--- config.mk ---
export PLATFORM = asap7
export DESIGN_NAME = button_debouncer_flat
export DESIGN_NICKNAME = d
export VERILOG_FILES = /design/src/rtl/button_debouncer_if.sv /design/src/rtl/button_debouncer.sv /design/src/flat_wrapper.sv
export SDC_FILE = /design/constraint.sdc
export NUM_CORES = 1
export LEC_CHECK = 0
export ABC_AREA = 1
export BUFFER_PORTS_ARGS = -buffer_cell BUFx2_ASAP7_75t_R
export CAP_MARGIN = 40
export CORE_MARGIN = 2.5
export CORE_UTILIZATION = 50
export CORNER = BC
export CTS_CLUSTER_DIAMETER = 15
export DETAILED_ROUTE_END_ITERATION = 7
export HOLD_SLACK_MARGIN = 15.0
export MAX_ROUTING_LAYER = M5
export PLACE_DENSITY = 0.72
export RECOVER_POWER = 100
export SLEW_MARGIN = 20
export SYNTH_ARGS = -nofsm -noshare
export SYNTH_HDL_FRONTEND = slang
export SYNTH_SLANG_ARGS = --single-unit
--- constraint.sdc ---
# times in ps, capacitances in fF
create_clock -name clk -period 184 [get_ports clk]
set_clock_uncertainty 20 [all_clocks]
set_input_delay 18.4 -clock clk [delete_from_list [all_inputs] [get_ports clk]]
set_output_delay 18.4 -clock clk [all_outputs]
set_load 5 [all_outputs]
--- src/rtl/button_debouncer_if.sv ---
// Button-side signal bundle for the debouncer: raw input, debounced level,
// edge strobes, busy flag and an FSM state tap.
interface button_debouncer_if;
    logic       btn_in;
    logic       btn_level;
    logic       rise_evt;
    logic       fall_evt;
    logic       busy;
    logic [1:0] dbg_state;

    // btn_in is a plain asynchronous level; the outputs are registered levels/strobes
    // with no valid/ready handshake: rise_evt/fall_evt are single-cycle strobes.
    modport master (
        output btn_in,
        input  btn_level,
        input  rise_evt,
        input  fall_evt,
        input  busy,
        input  dbg_state
    );

    modport slave (
        input  btn_in,
        output btn_level,
        output rise_evt,
        output fall_evt,
        output busy,
        output dbg_state
    );
endinterface

--- src/rtl/button_debouncer.sv ---
// Push-button debouncer: 2-flop synchronizer, stability counter and a 4-state
// FSM producing a clean level, one-cycle rise/fall strobes and a busy flag.
module button_debouncer #(
    parameter int DEBOUNCE_CYCLES = 1_000_000,
    parameter bit ACTIVE_LOW_BTN  = 1'b0
) (
    input  logic              clk,
    input  logic              rst_n,
    button_debouncer_if.slave bus
);
    localparam int CNT_W = $clog2(DEBOUNCE_CYCLES);
    localparam logic [CNT_W-1:0] CNT_LAST = CNT_W'(DEBOUNCE_CYCLES - 1);
    localparam logic [CNT_W-1:0] CNT_ONE  = CNT_W'(1);

    typedef enum logic [1:0] {
        ST_LOW       = 2'd0,
        ST_RISE_WAIT = 2'd1,
        ST_HIGH      = 2'd2,
        ST_FALL_WAIT = 2'd3
    } state_t;

    logic             w_b;
    logic             r_s1;
    logic             r_s2;
    state_t           r_state;
    state_t           w_state_nxt;
    logic [CNT_W-1:0] r_cnt;
    logic [CNT_W-1:0] w_cnt_nxt;
    logic             r_level;
    logic             r_rise;
    logic             r_fall;
    logic             r_busy;
    logic             w_level_nxt;
    logic             w_rise_nxt;
    logic             w_fall_nxt;
    logic             w_busy_nxt;

    // Normalise polarity before synchronizing so the FSM always sees 1 = pressed.
    assign w_b = bus.btn_in ^ ACTIVE_LOW_BTN;

    always_ff @(posedge clk or negedge rst_n) begin
        if (!rst_n) begin
            r_s1 <= 1'b0;
            r_s2 <= 1'b0;
        end else begin
            r_s1 <= w_b;
            r_s2 <= r_s1;
        end
    end

    // State register, counter and registered outputs.
    always_ff @(posedge clk or negedge rst_n) begin
        if (!rst_n) begin
            r_state <= ST_LOW;
            r_cnt   <= '0;
            r_level <= 1'b0;
            r_rise  <= 1'b0;
            r_fall  <= 1'b0;
            r_busy  <= 1'b0;
        end else begin
            r_state <= w_state_nxt;
            r_cnt   <= w_cnt_nxt;
            r_level <= w_level_nxt;
            r_rise  <= w_rise_nxt;
            r_fall  <= w_fall_nxt;
            r_busy  <= w_busy_nxt;
        end
    end

    // A reversion is tested before terminal count, so it wins on that cycle too.
    always_comb begin
        w_state_nxt = r_state;
        w_cnt_nxt   = '0;
        case (r_state)
            ST_LOW: begin
                if (r_s2) w_state_nxt = ST_RISE_WAIT;
            end
            ST_RISE_WAIT: begin
                if (!r_s2)                  w_state_nxt = ST_LOW;
                else if (r_cnt == CNT_LAST) w_state_nxt = ST_HIGH;
                else                        w_cnt_nxt   = r_cnt + CNT_ONE;
            end
            ST_HIGH: begin
                if (!r_s2) w_state_nxt = ST_FALL_WAIT;
            end
            ST_FALL_WAIT: begin
                if (r_s2)                   w_state_nxt = ST_HIGH;
                else if (r_cnt == CNT_LAST) w_state_nxt = ST_LOW;
                else                        w_cnt_nxt   = r_cnt + CNT_ONE;
            end
            default: begin
                w_state_nxt = ST_LOW;
            end
        endcase
    end

    always_comb begin
        w_level_nxt = (w_state_nxt == ST_HIGH) || (w_state_nxt == ST_FALL_WAIT);
        w_rise_nxt  = (r_state == ST_RISE_WAIT) && (w_state_nxt == ST_HIGH);
        w_fall_nxt  = (r_state == ST_FALL_WAIT) && (w_state_nxt == ST_LOW);
        w_busy_nxt  = (w_state_nxt == ST_RISE_WAIT) || (w_state_nxt == ST_FALL_WAIT);
    end

    assign bus.btn_level = r_level;
    assign bus.rise_evt  = r_rise;
    assign bus.fall_evt  = r_fall;
    assign bus.busy      = r_busy;
    assign bus.dbg_state = r_state;

    a_evt_exclusive: assert property (@(posedge clk) disable iff (!rst_n)
        !(r_rise && r_fall));
    a_busy_matches_state: assert property (@(posedge clk) disable iff (!rst_n)
        r_busy == ((r_state == ST_RISE_WAIT) || (r_state == ST_FALL_WAIT)));
    a_cnt_idle_zero: assert property (@(posedge clk) disable iff (!rst_n)
        ((r_state == ST_LOW) || (r_state == ST_HIGH)) |-> (r_cnt == '0));
    a_cnt_bounded: assert property (@(posedge clk) disable iff (!rst_n)
        r_cnt <= CNT_LAST);
endmodule

--- src/flat_wrapper.sv ---
// flat-port wrapper written by rule: the top's interface ports become plain ports
module button_debouncer_flat 
#(
    parameter int DEBOUNCE_CYCLES = 1_000_000,
    parameter bit ACTIVE_LOW_BTN  = 1'b0
)
  (clk, rst_n, bus_btn_in, bus_btn_level, bus_rise_evt, bus_fall_evt, bus_busy, bus_dbg_state);
  button_debouncer_if bus_i ();
  input  logic clk;
  input  logic rst_n;
  input wire logic [$bits(bus_i.btn_in)-1:0] bus_btn_in;
  output wire logic [$bits(bus_i.btn_level)-1:0] bus_btn_level;
  output wire logic [$bits(bus_i.rise_evt)-1:0] bus_rise_evt;
  output wire logic [$bits(bus_i.fall_evt)-1:0] bus_fall_evt;
  output wire logic [$bits(bus_i.busy)-1:0] bus_busy;
  output wire logic [$bits(bus_i.dbg_state)-1:0] bus_dbg_state;
  assign bus_i.btn_in = bus_btn_in;
  assign bus_btn_level = bus_i.btn_level;
  assign bus_rise_evt = bus_i.rise_evt;
  assign bus_fall_evt = bus_i.fall_evt;
  assign bus_busy = bus_i.busy;
  assign bus_dbg_state = bus_i.dbg_state;
  button_debouncer #(.DEBOUNCE_CYCLES(DEBOUNCE_CYCLES), .ACTIVE_LOW_BTN(ACTIVE_LOW_BTN)) u_core (.clk(clk), .rst_n(rst_n), .bus(bus_i));
endmodule
Word-level counts from Yosys, hierarchy flattened
Index checks and enable logic that the tools add are counted.

word-level totals
  flip-flop bits (word level) = 28
  output and inout port bits = 6
  word-level logic and storage cells = 33
  input bits = 3

cells by class
  reductions and logical operators = 6
  mux-type cells = 11
  equal/unequal tests = 7
  add/sub/neg operators = 1

operators by type and width
  operator                                             number
  2-to-1 mux 20 bit                                    3
  case mux 20 bit (2 select lines)                     1
  adder 20 x 1 -> 20 bit, second input constant        1
  equality test 20 bit, second input constant          1
  2-to-1 mux 2 bit                                     6
  equality test 2 bit, second input constant           4
  case mux 2 bit (4 select lines)                      1
  equality test 2 x 1 -> 1 bit, second input constant  2
  zero test 2 bit                                      2
  logical AND 1 bit                                    2
  logical OR 1 bit                                     2

Logic depth before layout (Yosys ltp)
Gate-level depths: netlist of the first run.

  word-level depth = 6
  gate-level depth with buffers = 9

Least setup slack after synthesis of the first run
OpenSTA, ideal clock, no wires.

  path type = reg2reg
  start = register u_core.r_cnt[13]
  end = register u_core.r_cnt[0]
  setup slack = -10.7 ps
  period minus slack after synthesis = 194.7 ps
  arrival time = 160.0 ps
  cell stages (with the launch flop) = 8
  cells stage by stage = DFFASRHQNx1 -> NAND2x1 -> NOR2x1 -> NAND2x2 -> NOR3x2 -> NOR2x2 -> BUFx6f -> AND2x2

between the ends
  cells in the longest elaborated chain, start to end = 4
  elaborated cells on any way between the ends = 5
  those cells by class = 1 x eq/ne; 4 x mux

RTL lines
  element                               line                                            source
  from (decl)                           button_debouncer.sv:27                          logic [CNT_W-1:0] r_cnt;
  from (signal assigned)                button_debouncer.sv:62                          r_cnt <= w_cnt_nxt;
  equality test 20 bit *                button_debouncer.sv:80, button_debouncer.sv:88
  2-to-1 mux 20 bit *                   button_debouncer.sv:80, button_debouncer.sv:88
  2-to-1 mux 20 bit (on tied branches)  button_debouncer.sv:87, button_debouncer.sv:79
  case mux 20 bit (2 select lines) *    button_debouncer.sv:74                          case (r_state)
  via u_core.w_cnt_nxt[0]               button_debouncer.sv:28                          logic [CNT_W-1:0] w_cnt_nxt;

The timed path passes the listed nets; every way through them passes the cells marked *.

Worst setup path after layout of the first run
  start = register u_core.r_cnt[6]
  end = register u_core.r_cnt[11]

between the ends
  cells in the longest elaborated chain, start to end = 4
  elaborated cells on any way between the ends = 6
  those cells by class = 1 x add/sub; 1 x eq/ne; 4 x mux

RTL lines
  element                                                                line
  adder 20 x 1 -> 20 bit / equality test 20 bit (equally long branches)  -
  2-to-1 mux 20 bit *                                                    button_debouncer.sv:80, button_debouncer.sv:88
  2-to-1 mux 20 bit (on tied branches)                                   button_debouncer.sv:87, button_debouncer.sv:79
  case mux 20 bit (2 select lines) *                                     button_debouncer.sv:74
  via u_core.w_cnt_nxt[11]                                               button_debouncer.sv:28

Marked as above.

==> results.cfg, run 1 <==
[timing]
hold_viol_final = 0
relSlewSlack_pct = 73.4
fin_ws_ps = -13.8
grt_setup_unrepaired = yes
slew_viol_final = 0
period_share_pct = 108
fin_crit_ps = 198
timing.fmax_mhz = 5060
finalSetupViolCount = 20
fin_hold_ws_ps = 23.6
finalSetupTns_ps = -163
worst_slew_pin_slew_ps = 85.3

[worst_setup_path]
crit_required_ps = 190
critPathKind = reg -> reg
critPathMaxFanout = 4
worst_r2r_path_depth = 7
start_kind = register
cp.arrival_ps = 204
cp-end-kind = register

[global_route]
grt_max_degree = 27
grt_pass1_vias = 1475
overflow = 0
grt_pass1_wl_um = 630
track_usage_pct = 4.42
use_m3_pct = 7.66
gr-max-usage-layer = M3
m2_usage_pct = 6.83
use_m4_pct = 0.819

[clock_network]
clk_latency_ps = 38
cts-root-buf = BUFx2
numCtsBuffers = 3
htreeDepth = 1
cts.sinks = 26
path_clk_slew_ps = 33
cts_max_path_buffers = 2
cts_tree = built

[power_and_ir_drop]
vdd_drop_max_v = 0.00281
p_leak_nw = 18.8
p_total_uw = 274
p_per_area_nw_per_um2 = 8780

[synthesis]
netlist_top_cells_area = DFFASRHQNx1 44%, NOR2x1 8.5%, NAND2x1 7.4%
ys_seq_area_share_pct = 43.6
avgSynthCellArea_um2 = 0.154
synthDistinctLibCells = 25
ys_warn_count = 1
syn_inst = 147
ys_ff_latch = 26
syn-cell-area_um2 = 22.6
yosysTopAreaCellShare_pct = 43.6
synth_area_leader_cell = DFFASRHQNx1

[routing]
drc = 0
wl_um = 352
dr.pass1.iters = 2
drtIter0Drc = 31
routed_via_density = 5.18
drtAntennaViolNets = 0
wl_per_cell_um = 1.26
vias = 1445

[placed_design]
gp_congestion = 0.558
port_buffers = 8
place_ws_ps = -7.29
placed_area_um2 = 28.3
dp_cells = 254
dpl.hpwl_um = 271

[min_path]
worstHoldPathCells = 2
hold_path_class = reg -> reg

[die]
start_util_pct = 52.5
dieArea_um2 = 137
die_y_um = 11.7
row_count = 24
die_w_um = 11.7
core_area_um2 = 43.0
io_pins = 9

[outcome]
status = complete, but fails checks
violations = negative setup slack

[flow_run]
cap_violations = 0

[cells_and_area]
syn_to_final_growth_pct = 38.1
final_cell_area_um2 = 31.2
layout-drive-gt1-share_pct = 48.9
diodes = 0
final_util_pct = 72.5
layoutNonFillerInstCount = 279
final_nets = 235
power by group:
| group | switching (mW) | internal, mW |
|---|---|---|
| registers | 0.00144 | 0.123 |
| logic | 0.0228 | 0.0138 |
| clock network | 0.0657 | 0.0470 |
| total | 0.0900 | 0.184 |
worst max-delay path: stages, from the launching register on:
cell and delay [ps]:
DFFASRHQNx1 54, BUFx6f 17, NOR2x1 8, NAND2x1 15, NOR2x2 17, NAND2x2 14
XOR2x2 25, AND2x2 14
sequential cells by signal (all words and copies together) (netlist names):
register,flops
u_core.bus.btn_level,1
u_core.bus.dbg_state,1
u_core.bus.fall_evt,1
u_core.bus.rise_evt,1
u_core.r_cnt,20
u_core.r_s1,1
u_core.r_s2,1
metal layers:
| metal | routed length (um) | part of all wire, % | up-vias |
|---|---|---|---|
| M1 | - | - | 585 |
| M2 | 134 | 38 | 817 |
| M3 | 197 | 56 | 31 |
| M4 | 12 | 3.4 | 12 |
| M5 | 7 | 2.0 | 0 |
| M6 | 0 | 0 | 0 |
| M7 | 0 | 0 | - |
area by class of cell:
class / instances / area [um2]
clock buffer: 4 / 0.394
fill: 220 / 11.8
inverter: 16 / 0.831
multi-input combinational: 101 / 12.5
sequential: 26 / 9.86
tap: 48 / 1.40
tie: 26 / 1.14
timing repair buffer: 58 / 5.13
synth_stat cells:
cell type,number
INVx2,3
NAND2x2,6
NAND2x1,19
DFFASRHQNx1,26
XOR2x2,8
AND2x2,12
NAND3x2,2
NOR3x1,1
INVx4,1
INVx1,12
AND4x2,1
NOR2x1,22
NAND3x1,3
XNOR2x2,3
TIEHIx1,1
NOR3x2,1
AO21x1,1
NOR2x2,7
OAI21x1,5
AND3x1,3
BUFx6f,1
OR4x1,2
BUFx2,2
AOI21x1,4
OR2x2,1
path summary, 6_finish.rpt:
kind	endpoint	slack, ps	from
min	u_core.r_s2	24	u_core.r_s1
min reg2reg	u_core.r_s2	24	u_core.r_s1
max reg2reg	u_core.r_cnt[11]	-14	u_core.r_cnt[6]
max	u_core.r_cnt[11]	-14	u_core.r_cnt[6]
min in group asynchronous	u_core.r_cnt[16]	26	rst_n
max in group asynchronous	u_core.r_cnt[2]	97	rst_n
placed cells by master, fill, tap and decap left out, types with 4 or more instances in the layout:
| cell | count |
|---|---|
| DFFASRHQNx1 | 26 |
| OAI21x1 | 5 |
| TIEHIx1 | 26 |
| AND2x2 | 4 |
| AND2x4 | 8 |
| XOR2x2 | 8 |
| NOR2x1 | 21 |
| NAND2x2 | 9 |
| BUFx6f | 6 |
| AOI21x1 | 4 |
| INVx1 | 11 |
| NAND2x1 | 16 |
| BUFx2 | 23 |
| BUFx3 | 32 |
| NOR2x2 | 8 |
what timing repair did:
action / CTS / global route
setup buffers: 7 / 2
pin swaps: 8 / 16
hold buffers: 12 / 0
endpoints found under the setup margin: 23 / 23
resized for setup: 12 / 2
endpoints found under the hold margin: 28 / 0
cells by family after synthesis:
kind of cell	synth area share (%)
flops	43.6
buf+inv	4.77
simple gates	38.6
other cells	0.194
compound gates	5.03
xor+xnor	7.81
Note: power is estimated with default switching activity, not from simulation.
==> run 2: changes to the inputs <==
PLACE_DENSITY = not set   (was 0.72)
PLACE_DENSITY_LB_ADDON = 0.2   (was not set)
==> run 2 against run 1 <==
- the run still ends with negative setup slack unresolved
- core utilization decreased by 1.9 points
- non-clock buffer count decreased by 4
- clock power decreased by 26%
==> results.cfg, run 2 (synthesis gave the netlist of run 1 again) <==
[outcome]
status = complete, but fails checks
violations = negative setup slack

[placed_design]
gp_congestion = 0.540
placed_area_um2 = 28.5
dpl.hpwl_um = 293
port_buffers = 8

[worst_setup_path]
path_buf_inv = 0
critPathMaxFanout = 4
cp_top_family = simple AND/OR/NAND/NOR gates
cp.arrival_ps = 199
crit_slowest_cell = DFFASRHQNx1
path_cells = NOR2x2, NAND2x2, NOR2x2, NAND2x2, XOR2x2, AND2x2
cpPeakStageDelay_ps = 52
crit_required_ps = 189
regToRegSetupSlack_ps = -10
cp-end-kind = register
critPathKind = reg -> reg
start_kind = register

[die]
dieArea_um2 = 137
start_util_pct = 52.5
io_pins = 9
die_w_um = 11.7
row_count = 24
core_area_um2 = 43.0
die_y_um = 11.7

[routing]
drtIter0Drc = 17
drc = 0
dr.pass1.iters = 3
drtAntennaViolNets = 0
routed-wl-m4_um = 15
wl_um = 362
routed_via_density = 5.19
top_layer = M5
wirelength_m2_um = 139
wl_per_cell_um = 1.32
vias = 1423
wl_m3_um = 197

[cells_and_area]
final_cell_area_um2 = 30.4
layout-drive-gt1-share_pct = 47.8
final_nets = 231
final_util_pct = 70.6
largest_reg_flops = 20
syn_to_final_growth_pct = 34.5
largest-register = u_core.r_cnt
final_cell_mix = 34 x BUFx3, 26 x DFFASRHQNx1, 26 x TIEHIx1, 21 x NOR2x1, 21 x BUFx2
final_common_cell = BUFx3
diodes = 0

[power_and_ir_drop]
vdd_drop_max_v = 0.00293
p_per_area_nw_per_um2 = 8020
p_leak_nw = 17.6

[timing]
period_share_pct = 105
relSlewSlack_pct = 72.0
fin_crit_ps = 194
finalSetupViolCount = 23
slew_viol_final = 0
worst_slew_pin_slew_ps = 89.5
timing.fmax_mhz = 5160
fin_hold_ws_ps = 13.7
hold_viol_final = 0
grt_setup_unrepaired = yes
fin_ws_ps = -9.93

[flow_run]
cap_violations = 0

[global_route]
overflow = 0
grt_pass1_wl_um = 635
grt_pass1_vias = 1466
track_usage_pct = 4.47
grt_max_degree = 27

[clock_network]
clk_latency_ps = 37
cts_max_path_buffers = 2
cts.sinks = 26
path_clk_slew_ps = 31
cts-root-buf = BUFx2
cts_tree = built
numCtsBuffers = 3
htreeDepth = 1

[min_path]
hold_path_class = in -> async
==> run 2: changes by cell type in the layout (fill, tap and decap cells not counted), sizes merged <==
cell  before  now
BUF       62   57
==> run 2: routing by layer <==
layer,up-vias,track usage [%]
M1,576,-
M2,808,7.24
M3,29,7.55
M4,10,0.790
M5,0,0.866
M6,0,-
M7,-,-
==> run 2: worst paths after layout <==
path	start	to	cells after the start
setup / recovery	u_core.r_cnt[1]	u_core.r_cnt[11]	6
hold / removal	rst_n	u_core.r_cnt[16]	5
setup reg to reg	u_core.r_cnt[1]	u_core.r_cnt[11]	6
hold reg to reg	u_core.r_s1	u_core.r_s2	2
max in group asynchronous	rst_n	u_core.r_cnt[6]	5
min in group clk	bus_btn_in	u_core.r_s1	6
==> run 2: repair_timing <==
item	in CTS	in global routing
gates resized for setup	8	3
setup buffers	2	1
endpoints found under the hold margin	28	0
pin swaps	6	6
endpoints found under the setup margin	23	23
hold buffers	10	0
==> run 2: through the flow <==
stage	instances	setup TNS (ps)	power (mW)	setup slack, ps
6_report	274	-114	0.244	-9.93
5_1_grt	274	-269	0.253	-15.7
4_1_cts	273	-92.0	0.244	-9.05
3_5_place_dp	258	-35.4	0.156	-5.13
3_3_place_gp	258	-9.62	0.156	-2.80
2_1_floorplan	172	-123	0.147	-9.01
==> run 2: layout make-up <==
type / instances / area [um2]
Clock buffer: 3 / 0.219
Tie cell: 26 / 1.14
Tap cell: 48 / 1.40
Fill cell: 226 / 12.7
Timing Repair Buffer: 54 / 4.58
Inverter: 16 / 0.802
Multi-Input combinational cell: 101 / 12.4
Sequential cell: 26 / 9.86
==> run 2: worst min-delay path, cell delays in order <==
cell and delay, ps:
BUFx2 10, BUFx2 11, BUFx2 11, BUFx2 11, BUFx2 38
==> run 2: where the power goes <==
part / switching (mW) / internal [mW] / leakage [nW] / total [mW]
registers: 0.00146 / 0.123 / 2.65 / 0.125
clock network: 0.0615 / 0.0225 / 0.130 / 0.0840
logic: 0.0223 / 0.0128 / 14.8 / 0.0351
total: 0.0853 / 0.158 / 17.6 / 0.244
